`config.mk`:
```
export PLATFORM = ihp-sg13g2
export DESIGN_NAME = mem_arbiter_flat
export DESIGN_NICKNAME = d
export VERILOG_FILES = /design/src/rtl/mem_arbiter_if.sv /design/src/rtl/mem_arbiter.sv /design/src/flat_wrapper.sv
export SDC_FILE = /design/constraint.sdc
export NUM_CORES = 1
export LEC_CHECK = 0
export BUFFER_PORTS_ARGS = -buffer_cell sg13g2_buf_2
export CORE_MARGIN = 22
export CORE_UTILIZATION = 45
export DETAILED_ROUTE_END_ITERATION = 10
export PLACE_DENSITY = 0.88
export SETUP_SLACK_MARGIN = 0.02
export SYNTH_ARGS = -nofsm -noshare
export SYNTH_HDL_FRONTEND = slang
export SYNTH_SLANG_ARGS = --single-unit
```
`constraint.sdc`:
```
create_clock -name clk -period 1.9 [get_ports clk]
set_input_delay 0.38 -clock clk [delete_from_list [all_inputs] [get_ports clk]]
set_output_delay 0.38 -clock clk [all_outputs]
set_load 0.05 [all_outputs]
```
`src/rtl/mem_arbiter_if.sv`:
```
// Signal bundle between two requesters, mem_arbiter and the memory datapath.
// Handshake: a request moves on a rising edge where pX_req && pX_gnt. pX_req is held until granted.
// pX_gnt is combinational and only ever asserted while the arbiter is idle.
interface mem_arbiter_if #(
   parameter int R = 4,
   parameter int C = 4,
   parameter int N = 4
);
   localparam int AW_R = $clog2(R);
   localparam int AW_C = $clog2(C);

   logic            p0_req,    p1_req;
   logic            p0_rw,     p1_rw;
   logic [AW_R-1:0] p0_ar,     p1_ar;
   logic [AW_C-1:0] p0_ac,     p1_ac;
   logic [N-1:0]    p0_wdata,  p1_wdata;
   logic            p0_gnt,    p1_gnt;
   logic            p0_rvalid, p1_rvalid;
   logic [N-1:0]    p0_rdata,  p1_rdata;
   logic            p0_err,    p1_err;

   logic            dp_req, dp_rw, dp_cs;
   logic [AW_R-1:0] dp_ar;
   logic [AW_C-1:0] dp_ac;
   logic [N-1:0]    dp_qi;
   logic [N-1:0]    dp_qa;
   logic            dp_valid;

   modport slave (
      input  p0_req, p1_req, p0_rw, p1_rw, p0_ar, p1_ar, p0_ac, p1_ac,
             p0_wdata, p1_wdata, dp_qa, dp_valid,
      output p0_gnt, p1_gnt, p0_rvalid, p1_rvalid, p0_rdata, p1_rdata,
             p0_err, p1_err, dp_req, dp_rw, dp_cs, dp_ar, dp_ac, dp_qi
   );

   modport master (
      output p0_req, p1_req, p0_rw, p1_rw, p0_ar, p1_ar, p0_ac, p1_ac,
             p0_wdata, p1_wdata, dp_qa, dp_valid,
      input  p0_gnt, p1_gnt, p0_rvalid, p1_rvalid, p0_rdata, p1_rdata,
             p0_err, p1_err, dp_req, dp_rw, dp_cs, dp_ar, dp_ac, dp_qi
   );
endinterface

```
`src/rtl/mem_arbiter.sv`:
```
// Two-port round-robin arbiter that runs one transaction at a time on a single-ported
// R x C memory datapath and returns each read result to the port that issued it.
module mem_arbiter #(
   parameter int R = 4,
   parameter int C = 4,
   parameter int N = 4
) (
   input  logic         clk,
   input  logic         rst_n,
   mem_arbiter_if.slave bus,
   output logic         busy,
   output logic [1:0]   state_dbg
);
   localparam int AW_R = $clog2(R);
   localparam int AW_C = $clog2(C);
   localparam logic [AW_R:0] R_LIM = R[AW_R:0];
   localparam logic [AW_C:0] C_LIM = C[AW_C:0];

   typedef enum logic [1:0] {
      IDLE    = 2'd0,
      ISSUE   = 2'd1,
      RD_WAIT = 2'd2
   } state_t;

   state_t          state_q, state_d;
   logic            last_gnt_q, owner_q, oor_q;
   logic            sel, grant, rsp_ok, rsp_err;
   logic            in_rw, in_oor;
   logic [AW_R-1:0] in_ar;
   logic [AW_C-1:0] in_ac;
   logic [N-1:0]    in_wdata;

   // A lone requester always wins; on a tie the port that did not win last time goes.
   always_comb begin
      sel = ~last_gnt_q;
      if (bus.p0_req && !bus.p1_req) begin
         sel = 1'b0;
      end else if (bus.p1_req && !bus.p0_req) begin
         sel = 1'b1;
      end
   end

   assign in_rw    = sel ? bus.p1_rw    : bus.p0_rw;
   assign in_ar    = sel ? bus.p1_ar    : bus.p0_ar;
   assign in_ac    = sel ? bus.p1_ac    : bus.p0_ac;
   assign in_wdata = sel ? bus.p1_wdata : bus.p0_wdata;
   assign in_oor   = ({1'b0, in_ar} >= R_LIM) || ({1'b0, in_ac} >= C_LIM);

   always_comb begin
      state_d = state_q;
      grant   = 1'b0;
      rsp_ok  = 1'b0;
      rsp_err = 1'b0;
      case (state_q)
         IDLE: begin
            if (rst_n && (bus.p0_req || bus.p1_req)) begin
               grant   = 1'b1;
               state_d = ISSUE;
            end
         end
         ISSUE: begin
            // Out-of-range reads answer straight away; nothing went to the memory.
            if (bus.dp_rw && oor_q) begin
               rsp_err = 1'b1;
               state_d = IDLE;
            end else if (bus.dp_rw) begin
               state_d = RD_WAIT;
            end else begin
               state_d = IDLE;
            end
         end
         RD_WAIT: begin
            if (bus.dp_valid) begin
               rsp_ok  = 1'b1;
               state_d = IDLE;
            end
         end
         default: state_d = IDLE;
      endcase
   end

   assign bus.p0_gnt = grant & ~sel;
   assign bus.p1_gnt = grant &  sel;
   assign busy       = (state_q != IDLE);
   assign state_dbg  = state_q;

   always_ff @(posedge clk or negedge rst_n) begin
      if (!rst_n) begin
         state_q <= IDLE;
      end else begin
         state_q <= state_d;
      end
   end

   always_ff @(posedge clk or negedge rst_n) begin
      if (!rst_n) begin
         last_gnt_q    <= 1'b1;
         owner_q       <= 1'b0;
         oor_q         <= 1'b0;
         bus.dp_req    <= 1'b0;
         bus.dp_cs     <= 1'b0;
         bus.dp_rw     <= 1'b0;
         bus.dp_ar     <= '0;
         bus.dp_ac     <= '0;
         bus.dp_qi     <= '0;
         bus.p0_rvalid <= 1'b0;
         bus.p1_rvalid <= 1'b0;
         bus.p0_rdata  <= '0;
         bus.p1_rdata  <= '0;
         bus.p0_err    <= 1'b0;
         bus.p1_err    <= 1'b0;
      end else begin
         bus.dp_req    <= 1'b0;
         bus.dp_cs     <= 1'b0;
         bus.p0_rvalid <= 1'b0;
         bus.p1_rvalid <= 1'b0;
         if (grant) begin
            bus.dp_rw  <= in_rw;
            bus.dp_ar  <= in_ar;
            bus.dp_ac  <= in_ac;
            bus.dp_qi  <= in_wdata;
            bus.dp_req <= ~in_oor;
            bus.dp_cs  <= ~in_oor;
            oor_q      <= in_oor;
            owner_q    <= sel;
            last_gnt_q <= sel;
         end
         if (rsp_ok || rsp_err) begin
            if (owner_q) begin
               bus.p1_rvalid <= 1'b1;
               bus.p1_rdata  <= rsp_ok ? bus.dp_qa : '0;
               bus.p1_err    <= rsp_err;
            end else begin
               bus.p0_rvalid <= 1'b1;
               bus.p0_rdata  <= rsp_ok ? bus.dp_qa : '0;
               bus.p0_err    <= rsp_err;
            end
         end
      end
   end
endmodule

```
`src/flat_wrapper.sv`:
```
// flat-port wrapper written by rule: the top's interface ports become plain ports
module mem_arbiter_flat 
#(
   parameter int R = 4,
   parameter int C = 4,
   parameter int N = 4
)
  (clk, rst_n, busy, state_dbg, bus_p0_req, bus_p1_req, bus_p0_rw, bus_p1_rw, bus_p0_ar, bus_p1_ar, bus_p0_ac, bus_p1_ac, bus_p0_wdata, bus_p1_wdata, bus_dp_qa, bus_dp_valid, bus_p0_gnt, bus_p1_gnt, bus_p0_rvalid, bus_p1_rvalid, bus_p0_rdata, bus_p1_rdata, bus_p0_err, bus_p1_err, bus_dp_req, bus_dp_rw, bus_dp_cs, bus_dp_ar, bus_dp_ac, bus_dp_qi);
  mem_arbiter_if #(.R(R), .C(C), .N(N)) bus_i ();
  input  logic clk;
  input  logic rst_n;
  output logic busy;
  output logic [1:0] state_dbg;
  input wire logic [$bits(bus_i.p0_req)-1:0] bus_p0_req;
  input wire logic [$bits(bus_i.p1_req)-1:0] bus_p1_req;
  input wire logic [$bits(bus_i.p0_rw)-1:0] bus_p0_rw;
  input wire logic [$bits(bus_i.p1_rw)-1:0] bus_p1_rw;
  input wire logic [$bits(bus_i.p0_ar)-1:0] bus_p0_ar;
  input wire logic [$bits(bus_i.p1_ar)-1:0] bus_p1_ar;
  input wire logic [$bits(bus_i.p0_ac)-1:0] bus_p0_ac;
  input wire logic [$bits(bus_i.p1_ac)-1:0] bus_p1_ac;
  input wire logic [$bits(bus_i.p0_wdata)-1:0] bus_p0_wdata;
  input wire logic [$bits(bus_i.p1_wdata)-1:0] bus_p1_wdata;
  input wire logic [$bits(bus_i.dp_qa)-1:0] bus_dp_qa;
  input wire logic [$bits(bus_i.dp_valid)-1:0] bus_dp_valid;
  output wire logic [$bits(bus_i.p0_gnt)-1:0] bus_p0_gnt;
  output wire logic [$bits(bus_i.p1_gnt)-1:0] bus_p1_gnt;
  output wire logic [$bits(bus_i.p0_rvalid)-1:0] bus_p0_rvalid;
  output wire logic [$bits(bus_i.p1_rvalid)-1:0] bus_p1_rvalid;
  output wire logic [$bits(bus_i.p0_rdata)-1:0] bus_p0_rdata;
  output wire logic [$bits(bus_i.p1_rdata)-1:0] bus_p1_rdata;
  output wire logic [$bits(bus_i.p0_err)-1:0] bus_p0_err;
  output wire logic [$bits(bus_i.p1_err)-1:0] bus_p1_err;
  output wire logic [$bits(bus_i.dp_req)-1:0] bus_dp_req;
  output wire logic [$bits(bus_i.dp_rw)-1:0] bus_dp_rw;
  output wire logic [$bits(bus_i.dp_cs)-1:0] bus_dp_cs;
  output wire logic [$bits(bus_i.dp_ar)-1:0] bus_dp_ar;
  output wire logic [$bits(bus_i.dp_ac)-1:0] bus_dp_ac;
  output wire logic [$bits(bus_i.dp_qi)-1:0] bus_dp_qi;
  assign bus_i.p0_req = bus_p0_req;
  assign bus_i.p1_req = bus_p1_req;
  assign bus_i.p0_rw = bus_p0_rw;
  assign bus_i.p1_rw = bus_p1_rw;
  assign bus_i.p0_ar = bus_p0_ar;
  assign bus_i.p1_ar = bus_p1_ar;
  assign bus_i.p0_ac = bus_p0_ac;
  assign bus_i.p1_ac = bus_p1_ac;
  assign bus_i.p0_wdata = bus_p0_wdata;
  assign bus_i.p1_wdata = bus_p1_wdata;
  assign bus_i.dp_qa = bus_dp_qa;
  assign bus_i.dp_valid = bus_dp_valid;
  assign bus_p0_gnt = bus_i.p0_gnt;
  assign bus_p1_gnt = bus_i.p1_gnt;
  assign bus_p0_rvalid = bus_i.p0_rvalid;
  assign bus_p1_rvalid = bus_i.p1_rvalid;
  assign bus_p0_rdata = bus_i.p0_rdata;
  assign bus_p1_rdata = bus_i.p1_rdata;
  assign bus_p0_err = bus_i.p0_err;
  assign bus_p1_err = bus_i.p1_err;
  assign bus_dp_req = bus_i.dp_req;
  assign bus_dp_rw = bus_i.dp_rw;
  assign bus_dp_cs = bus_i.dp_cs;
  assign bus_dp_ar = bus_i.dp_ar;
  assign bus_dp_ac = bus_i.dp_ac;
  assign bus_dp_qi = bus_i.dp_qi;
  mem_arbiter #(.R(R), .C(C), .N(N)) u_core (.clk(clk), .rst_n(rst_n), .bus(bus_i), .busy(busy), .state_dbg(state_dbg));
endmodule
```
==> results of run 1 <==
-- critical path: stages --
cell	delay, ns
buf_2	0.06
or2_1	0.08
nand3_1	0.25
nor2_2	0.11
buf_2	0.16
-- cells by family after synthesis --
logic type	count (synthesis)
multiplexers	8
other	1
AND/OR/NAND/NOR	22
AO/OA/AOI/OAI	23
buffers and inverters	20
flip-flops	24
-- placed cells by master, fill, tap and decap left out --
cell type  Yosys  layout
a21o_1         3       3
a21oi_1        9       9
a21oi_2        1       1
a22oi_1        9       9
and3_1         1       1
buf_1          3       8
buf_2          0      57
dfrbpq_1      24      24
inv_1         12      12
mux2_1         8       8
nand2_1       10      10
nand2_2        1       1
nand2b_1       2       2
nand3_1        1       1
nor2_2         4       4
nor2b_1        1       1
nor2b_2        1       1
o21ai_1        1       1
or2_1          1       1
tielo          1       2
-- layout make-up --
type | instances | area, µm² | share of cell area, %
flip-flops and latches | 24 | 1180 | 48.7
multi-input cells | 53 | 584 | 24.2
inverters | 12 | 65.3 | 2.70
clock buffers | 5 | 45.4 | 1.88
tie cells | 2 | 14.5 | 0.601
repair buffers | 60 | 530 | 21.9
-- flip-flops by register name, indices dropped and copies added (netlist names) --
signal,cells
u_core.bus.dp_qi,4
u_core.bus.p0_rdata,4
u_core.bus.p1_rdata,4
u_core.bus.dp_ac,2
u_core.bus.dp_ar,2
u_core.state_dbg,2
u_core.bus.dp_req,1
u_core.bus.dp_rw,1
u_core.bus.p0_rvalid,1
u_core.bus.p1_rvalid,1
u_core.last_gnt_q,1
u_core.owner_q,1
-- power breakdown --
part           switching [µW]  internal (µW)
Combinational             548            247
Sequential               80.7            968
Clock                    95.0           52.8
-- stage by stage --
stage / setup WS [ns] / total power [µW] / hold slack, ns / area (µm²) / std cells
2_1_floorplan: 0.637 / 1630 / 0.288 / 1960 / 99
3_3_place_gp: 0.519 / 1840 / 0.284 / 2370 / 151
3_5_place_dp: 0.475 / 1870 / 0.294 / 2370 / 151
4_1_cts: 0.472 / 2010 / 0.308 / 2410 / 156
5_1_grt: 0.399 / 2080 / 0.328 / 2410 / 156
6_report: 0.477 / 1990 / 0.308 / 2410 / 156
-- worst min-delay path by stage --
stage,startpoint,endpoint,slack (ns),depth (start not counted)
global route,u_core.bus.dp_qi[1],u_core.bus.dp_qi[1],0.33,2
floorplan,u_core.owner_q,u_core.bus.p0_rvalid,0.29,1
CTS,u_core.bus.dp_qi[1],u_core.bus.dp_qi[1],0.31,2
global placement,u_core.bus.dp_ac[1],u_core.bus.dp_ac[1],0.28,2
finish,u_core.bus.dp_qi[1],u_core.bus.dp_qi[1],0.31,2
detailed placement,u_core.bus.dp_qi[1],u_core.bus.dp_qi[1],0.29,2
-- metal layers --
layer	global-route usage (%)	vias up	part of all wire [%]
Metal3	8.80	8	49
Metal2	12.0	387	50
Metal5	0	-	0
Metal1	-	457	-
Metal4	0	0	0.72
==> qor.txt, run 1 <==
VDD IR max = 7.47 mV
post-layout net count = 185
P&R area growth vs syn = 23.6%
Post-CTS Setup Bufs = 0
routed length on Metal2 = 2170 µm
CP Launch Type = primary input
RSZ-0062 raised after global routing = false
mux share of post-synthesis cell area = 7.43%
Seq/Total Area, Yosys = 60.2%
Vias = 852
n_taps = 0
period utilization = 74.9%
Final TNS setup = 0 ns
CTS Sinks = 24
gr usage total = 5.10%
Setup Crit Path Kind = in -> out
Worst-Margin Slew = 0.274 ns
max-fanout violation count = 0
top_reg_cell synth = dfrbpq_1
Max-cap violations = 0
leak pwr = 0.127 µW
ANT nets after route = 0
Crit Reg-Reg Endpoint = u_core.bus.dp_qi[0]
max_slew headroom = 89.1%
Port Buf Inserts = 52
Distinct cells, synth = 21
vias per inst = 5.46
Post-Syn Instances = 98
Routed Metal3 length = 2130 µm
Cell Rows = 17
GP Congestion = 0.595
status = completed
Clock Latency Late Sink = 0.19 ns
critical path fanouts, max = 7
Reg clk slew, reported paths = 0.07 ns
Critical Path Start = bus_p1_req
#FFs+latches synth = 24
fillers = 236
CTS Buf Count = 5
CTS resizes = 0
H-tree Lvls = 2
Die Y = 110 µm
Reg2Reg Depth = 6
post-synth design cell area = 0.00195 mm²
starting density of the core = 46.2%
largest family of logic cells by synthesized area = compound AO/OA/AOI/OAI gates
Syn Area/Cell = 19.9 µm²
CP endpoint kind = output port
CP Capture Point = bus_p0_gnt
Clock Root Buffer = buf_2
CTS Hold Bufs = 0
TritonRoute pass-1 iters = 4
area fraction in compound gates after synthesis = 12.3%
Crit path required time = 1.52 ns
synth top area cells = dfrbpq_1, mux2_1, a22oi_1
Arrival @ worst endpoint = 1.04 ns
share of the synthesized area in the top cell type = 60.2%
ant diodes = 0
largest net degree at the start of global routing = 9
final setup fails = 0
Simple-Gate Fraction of Synth Area = 10.1%
Initial DRC Count = 31
YS warnings = 1
initial antenna violation count = 0
Die ar. = 0.0121 mm²
drt total wl = 4330 µm
dpl hpwl = 3730 µm
Metal4 Routed Length = 31 µm
xor/xnor share of the synthesized area = 0%
DIE WIDTH = 110 µm
Max Root-Sink Buffers = 2
DR WL/cell = 27.8 µm
core area = 0.00423 mm²
Fmax achieved = 0.703 GHz
worst reg2reg path startpoint = u_core.state_dbg[1]
Fin. Hold Viols = 0
grt total ovfl = 0
R2R setup slack = 0.72 ns
Finished Core Util = 57.1%
Synth top cells by count = dfrbpq_1, inv_1, nand2_1, a21oi_1, a22oi_1
CTS tree = built
share of post-route cells with drive strength above 1 = 41.0%
most frequent cell after synthesis = dfrbpq_1
first-pass GRT wire length = 6650 µm
vias in the first global route = 975
Pins Over Slew Limit = 0
I/O pins = 55
Final min period = 1.42 ns
Hold Path Class = reg -> reg
DRC = 0
Setup Skew = 0.00505 ns
leading area contributor after synthesis = dfrbpq_1
Cell Pwr Density = 825 mW/mm²
Power figures use the tool's default switching activity.
==> inputs of run 2 (changes only) <==
--- a/config.mk
+++ b/config.mk
@@ -7,9 +7,9 @@
 export LEC_CHECK = 0
 export BUFFER_PORTS_ARGS = -buffer_cell sg13g2_buf_2
 export CORE_MARGIN = 22
-export CORE_UTILIZATION = 45
+export CORE_UTILIZATION = 42
 export DETAILED_ROUTE_END_ITERATION = 10
-export PLACE_DENSITY = 0.88
+export PLACE_DENSITY = 0.87
 export SETUP_SLACK_MARGIN = 0.02
 export SYNTH_ARGS = -nofsm -noshare
 export SYNTH_HDL_FRONTEND = slang
==> constraint.sdc (replaced) <==
create_clock -name clk -period 1.2 [get_ports clk]
set_input_delay 0.24 -clock clk [delete_from_list [all_inputs] [get_ports clk]]
set_output_delay 0.24 -clock clk [all_outputs]
set_load 0.05 [all_outputs]
==> run 2 against run 1 <==
Core utilization increased by 0.67 points. Wire length shrank 0.39%. Clock-buffer cell count stayed put.
==> qor.txt, run 2 (synthesis gave the netlist of run 1 again) <==
status = completed
Vias = 862 (+1.2%)
GP Congestion = 0.593 (-0.20%)
Initial DRC Count = 32 (+3.2%)
max-fanout violation count = 0 (unchanged)
Arrival @ worst endpoint = 0.84 ns (-0.20 ns)
P&R area growth vs syn = 28.7%
Crit path required time = 0.96 ns (-0.56 ns)
Cell Pwr Density = 1270 mW/mm² (+54%)
vias per inst = 5.26 (-3.8%)
Setup Skew = 0.00592 ns (+0.000868 ns)
commonest non-fill, non-tap cell in the layout = buf_2
Port Buf Inserts = 52 (unchanged)
leak pwr = 0.128 µW (+0.38%)
critical-path cell list = nor2_2 > nand3_1 > buf_4 > nor2_2 > buf_8
Pins Over Slew Limit = 0 (unchanged)
drt total wl = 4310 µm (-0.39%)
CP endpoint kind = output port
ANT nets after route = 0 (unchanged)
CP Capture Point = bus_p0_gnt
family with the most delay on the worst path = simple AND/OR/NAND/NOR gates
CTS Sinks = 24 (unchanged)
RSZ-0062 raised after global routing = false
crit path buf inv count = 2 (unchanged)
fillers = 251 (+6.4%)
Cells after DPL = 154 (+2.0%)
Fmax achieved = 0.923 GHz
DIE WIDTH = 112 µm (+2.1%)
vias in the first global route = 1004 (+3.0%)
most frequent cells in the layout = buf_2, dfrbpq_1, buf_1
Critical Path Stages = 5 (unchanged)
CTS Buf Count = 5 (unchanged)
Final TNS setup = 0 ns (unchanged)
largest net degree at the start of global routing = 9 (unchanged)
Crit Reg-Reg Endpoint = u_core.bus.dp_qi[1]
post-route cell area = 0.00251 mm² (+4.1%)
grt total ovfl = 0 (unchanged)
final setup fails = 0 (unchanged)
critical path fanouts, max = 4 (-3)
DRC = 0 (unchanged)
Hold Path Class = in -> reg
CP max stage delay = 0.21 ns (-0.04 ns)
Setup Crit Path Kind = reg -> out
starting density of the core = 44.9% (-1.3 points)
placed inst area = 0.00239 mm² (+1.0%)
dpl hpwl = 3650 µm (-2.2%)
Worst-Margin Slew = 0.207 ns (-0.0672 ns)
VDD IR max = 9.94 mV (+33%)
Gate power share = 41.0% (+1.1 points)
period utilization = 90.3%
sequential power share = 51.7% (-1.0 points)
first-pass GRT wire length = 6660 µm (+0.23%)
Max Root-Sink Buffers = 2 (unchanged)
Die Y = 112 µm (+2.1%)
CTS Hold Bufs = 0 (unchanged)
Clock Latency Late Sink = 0.20 ns (about the same)
max_slew headroom = 91.7% (+2.7 points)
DR WL/cell = 26.3 µm (-5.3%)
post-layout net count = 193 (+4.3%)
Psw = 1150 µW (+59%)
Die ar. = 0.0126 mm² (+4.3%)
R2R setup slack = 0.21 ns (-0.51 ns)
initial antenna violation count = 0 (unchanged)
I/O pins = 55 (unchanged)
Fin. Hold Viols = 0 (unchanged)
Critical Path Start = u_core.state_dbg[0]
Sw Share = 36.0% (-0.39 points)
clock power share = 7.3% (about the same)
Max-cap violations = 0 (unchanged)
worst reg2reg path startpoint = u_core.state_dbg[0]
internal power = 2050 µW (+62%)
CP Launch Type = register
Reg2Reg Depth = 7 (+1)
ant diodes = 0 (unchanged)
n_taps = 0 (unchanged)
TritonRoute pass-1 iters = 4 (unchanged)
Reg clk slew, reported paths = 0.07 ns (about the same)
gr usage total = 4.97% (-0.13 points)
H-tree Lvls = 2 (unchanged)
most frequent CP cell = nor2_2
Largest regs = u_core.bus.dp_qi: 4 flops, u_core.bus.p0_rdata: 4 flops, u_core.bus.p1_rdata: 4 flops
Clock Root Buffer = buf_2
CP max stage cell = dfrbpq_2
Final Non-Filler Cells = 164 (+5.1%)
Final min period = 1.08 ns
Finished Core Util = 57.8% (+0.67 points)
Cell Rows = 17 (unchanged)
CTS tree = built
share of post-route cells with drive strength above 1 = 41.5% (+0.44 points)
core area = 0.00435 mm² (+2.9%)
-- run 2: changes by cell type in the layout (fill, tap and decap cells not counted), sizes merged --
| cell | delta |
|---|---|
| buf | +8 |
-- run 2: layout make-up --
type                       instances  area (µm²)  share of cell area [%]
clock buffer                       5        45.4                    1.80
sequential                        24        1180                    46.9
tie                                2        14.5                   0.577
inverter                          12        65.3                    2.60
multi-input combinational         53         584                    23.2
timing repair buffer              68         626                    24.9
-- run 2: worst reg2reg max path, stage delays in order, from the launching register on --
cell and delay, ns:
dfrbpq_2 0.21, nor2_2 0.07, nand3_1 0.08, buf_4 0.10
buf_1 0.12, buf_2 0.13, a21oi_1 0.09, a22oi_1 0.07
-- run 2: worst min-delay path by stage --
stage,startpoint,endpoint,cells past startpoint
6_report,bus_p1_rw,u_core.bus.dp_rw,3
4_1_cts,bus_p1_wdata[3],u_core.bus.dp_qi[3],3
3_5_place_dp,u_core.bus.dp_qi[0],u_core.bus.dp_qi[0],2
3_3_place_gp,u_core.bus.dp_ar[0],u_core.bus.dp_ar[0],2
5_1_grt,bus_p1_wdata[3],u_core.bus.dp_qi[3],3
2_1_floorplan,u_core.owner_q,u_core.bus.p0_rvalid,1
-- run 2: metal layers --
| metal | share of wire (%) | track usage [%] | routed length, µm | up-vias |
|---|---|---|---|---|
| Metal1 | - | - | - | 470 |
| Metal2 | 47 | 11.0 | 2030 | 386 |
| Metal3 | 52 | 9.09 | 2260 | 6 |
| Metal4 | 0.51 | 0 | 22 | 0 |
| Metal5 | 0 | 0 | 0 | - |
-- run 2: power by group through the flow --
stage	combinational (µW)	clock (µW)	sequential, µW
after floorplan	423	0	2160
after global placement	1270	0	1670
after detailed placement	1280	0	1670
after CTS	1300	241	1660
after global routing	1400	277	1680
final	1310	233	1660
-- run 2: per-stage QoR --
step | hold slack [ns] | setup WS, ns | total power, µW
finish | 0.204 | 0.117 | 3200
global route | 0.193 | 0.0102 | 3360
floorplan | 0.288 | 0.182 | 2580
detailed placement | 0.292 | 0.0526 | 2960
CTS | 0.201 | 0.0298 | 3190
global placement | 0.284 | 0.121 | 2930
-- run 2: repair_timing --
item,CTS,global route
gates resized for setup,0,6
endpoints found under the setup margin,2,2
pin swaps,1,4
setup buffers,1,4
==> inputs of run 3 (changes only) <==
--- a/config.mk
+++ b/config.mk
@@ -6,10 +6,11 @@
 export NUM_CORES = 1
 export LEC_CHECK = 0
 export BUFFER_PORTS_ARGS = -buffer_cell sg13g2_buf_2
+export CAP_MARGIN = 20
 export CORE_MARGIN = 22
-export CORE_UTILIZATION = 42
+export CORE_UTILIZATION = 45
 export DETAILED_ROUTE_END_ITERATION = 10
-export PLACE_DENSITY = 0.87
+export PLACE_DENSITY = 0.88
 export SETUP_SLACK_MARGIN = 0.02
 export SYNTH_ARGS = -nofsm -noshare
 export SYNTH_HDL_FRONTEND = slang
==> constraint.sdc (replaced) <==
create_clock -name clk -period 1.3 [get_ports clk]
set_input_delay 0.26 -clock clk [delete_from_list [all_inputs] [get_ports clk]]
set_output_delay 0.26 -clock clk [all_outputs]
set_load 0.05 [all_outputs]
==> run 3 against run 2 <==
Wire length is 1.1% higher. Highest routed layer unchanged. Register-to-register slack better by 0.06 ns. Cell count down 3.7%. Combinational power decreased by 11%. Global-route usage barely moved. Core utilization fell by 0.33 points.
==> qor.txt, run 3 (synthesis gave the netlist of run 1 again) <==
most frequent cells in the layout = buf_2, dfrbpq_1, inv_1
status = completed
DRC = 0 (unchanged)
drt total wl = 4360 µm (+1.1%)
largest net degree at the start of global routing = 9 (unchanged)
CTS resizes = 0 (unchanged)
ANT nets after route = 0 (unchanged)
post-layout net count = 187 (-3.1%)
Setup Skew = 0.00551 ns (-0.000406 ns)
Final Non-Filler Cells = 158 (-3.7%)
max-fanout violation count = 0 (unchanged)
Crit path required time = 1.04 ns (+0.08 ns)
P&R area growth vs syn = 24.3%
R2R setup slack = 0.27 ns (+0.06 ns)
gr usage total = 5.01% (+0.039 points)
commonest non-fill, non-tap cell in the layout = buf_2
Max-cap violations = 0 (unchanged)
Max Root-Sink Buffers = 2 (unchanged)
Largest regs = u_core.bus.dp_qi: 4 flops, u_core.bus.p0_rdata: 4 flops, u_core.bus.p1_rdata: 4 flops
vias per inst = 5.51 (+4.8%)
Pins Over Slew Limit = 0 (unchanged)
fillers = 236 (-6.0%)
CTS tree = built
VDD IR max = 8.95 mV (-10%)
Vias = 870 (+0.93%)
DP Worst Slack = 0.161 ns (+0.108 ns)
grt total ovfl = 0 (unchanged)
Cell Rows = 17 (unchanged)
CP Launch Type = register
Clock Root Buffer = buf_2
first-pass GRT wire length = 6460 µm (-3.0%)
CTS Sinks = 24 (unchanged)
I/O pins = 55 (unchanged)
Reg clk slew, reported paths = 0.07 ns (about the same)
period utilization = 91.2%
Die Y = 110 µm (-2.1%)
core area = 0.00423 mm² (-2.8%)
dpl hpwl = 3690 µm (+1.1%)
Port Buf Inserts = 52 (unchanged)
DIE WIDTH = 110 µm (-2.1%)
n_taps = 0 (unchanged)
leak pwr = 0.125 µW (-2.1%)
Cell Pwr Density = 1200 mW/mm² (-5.7%)
Initial DRC Count = 83 (+160%)
CP endpoint kind = output port
Final min period = 1.19 ns
H-tree Lvls = 2 (unchanged)
ant diodes = 0 (unchanged)
starting density of the core = 46.2% (+1.3 points)
Worst-Margin Slew = 0.248 ns (+0.0413 ns)
Arrival @ worst endpoint = 0.93 ns (+0.09 ns)
CTS Buf Count = 5 (unchanged)
GP Congestion = 0.594 (+0.19%)
Setup Crit Path Kind = reg -> out
RSZ-0062 raised after global routing = false
max_slew headroom = 90.1% (-1.6 points)
Fin. Hold Viols = 0 (unchanged)
Overall Power = 2920 µW (-8.9%)
vias in the first global route = 944 (-6.0%)
final setup fails = 0 (unchanged)
Hold Path Class = in -> reg
TritonRoute pass-1 iters = 4 (unchanged)
post-route worst setup slack = 0.115 ns (-0.00191 ns)
Clock Latency Late Sink = 0.19 ns (about the same)
CTS Hold Bufs = 0 (unchanged)
Die ar. = 0.0121 mm² (-4.1%)
critical path fanouts, max = 4 (unchanged)
DR WL/cell = 27.6 µm (+5.0%)
Final TNS setup = 0 ns (unchanged)
share of post-route cells with drive strength above 1 = 40.5% (-0.96 points)
Cells after DPL = 152 (-1.3%)
initial antenna violation count = 0 (unchanged)
Fmax achieved = 0.844 GHz
hold_ws = 0.231 ns (+0.0274 ns)
-- run 3: routing by layer --
metal / vias to the layer above / part of all wire [%] / wire length [µm] / global-route usage, %
Metal2: 402 / 52 / 2260 / 12.0
Metal5: - / 0 / 0 / 0
Metal4: 0 / 0.34 / 15 / 0
Metal1: 460 / - / - / -
Metal3: 8 / 48 / 2090 / 8.47
-- run 3: final cells by class --
class                      count  area, µm²  share of cell area [%]
tie                            2       14.5                   0.597
timing repair buffer          62        544                    22.4
inverter                      12       65.3                    2.69
sequential                    24       1180                    48.4
clock buffer                   5       45.4                    1.87
multi-input combinational     53        584                    24.0
-- run 3: report_power, final --
part           total [µW]  internal, µW  switching [µW]
clock                 217          77.0             140
combinational        1170           365             802
sequential           1530          1420             118
-- run 3: stage by stage --
step	cell area (µm²)	utilization [%]
floorplan	1960	-
global placement	2380	56.2
detailed placement	2380	56.2
CTS	2420	57.3
global route	2430	57.5
finish	2430	57.5
-- run 3: final timing paths --
kind / cells after the start / end / from
setup / recovery: 4 / bus_p0_gnt / u_core.state_dbg[1]
hold reg to reg: 2 / u_core.bus.dp_ar[1] / u_core.bus.dp_ar[1]
min in group asynchronous: 1 / u_core.last_gnt_q / rst_n
hold / removal: 3 / u_core.bus.dp_ac[1] / bus_p1_ac[1]
setup reg to reg: 6 / u_core.bus.dp_ac[0] / u_core.state_dbg[1]
max in group asynchronous: 3 / u_core.bus.p0_rdata[0] / rst_n
-- run 3: critical path, stage by stage, from the launching register on --
cell and delay [ns]:
dfrbpq_1 0.23, nor2_2 0.08, nand3_1 0.17, nor2_2 0.10, buf_2 0.16
-- run 3: what timing repair did --
item,CTS,global route
setup buffers,0,1
setup endpoints to repair,0,2
hold endpoints to repair,0,0
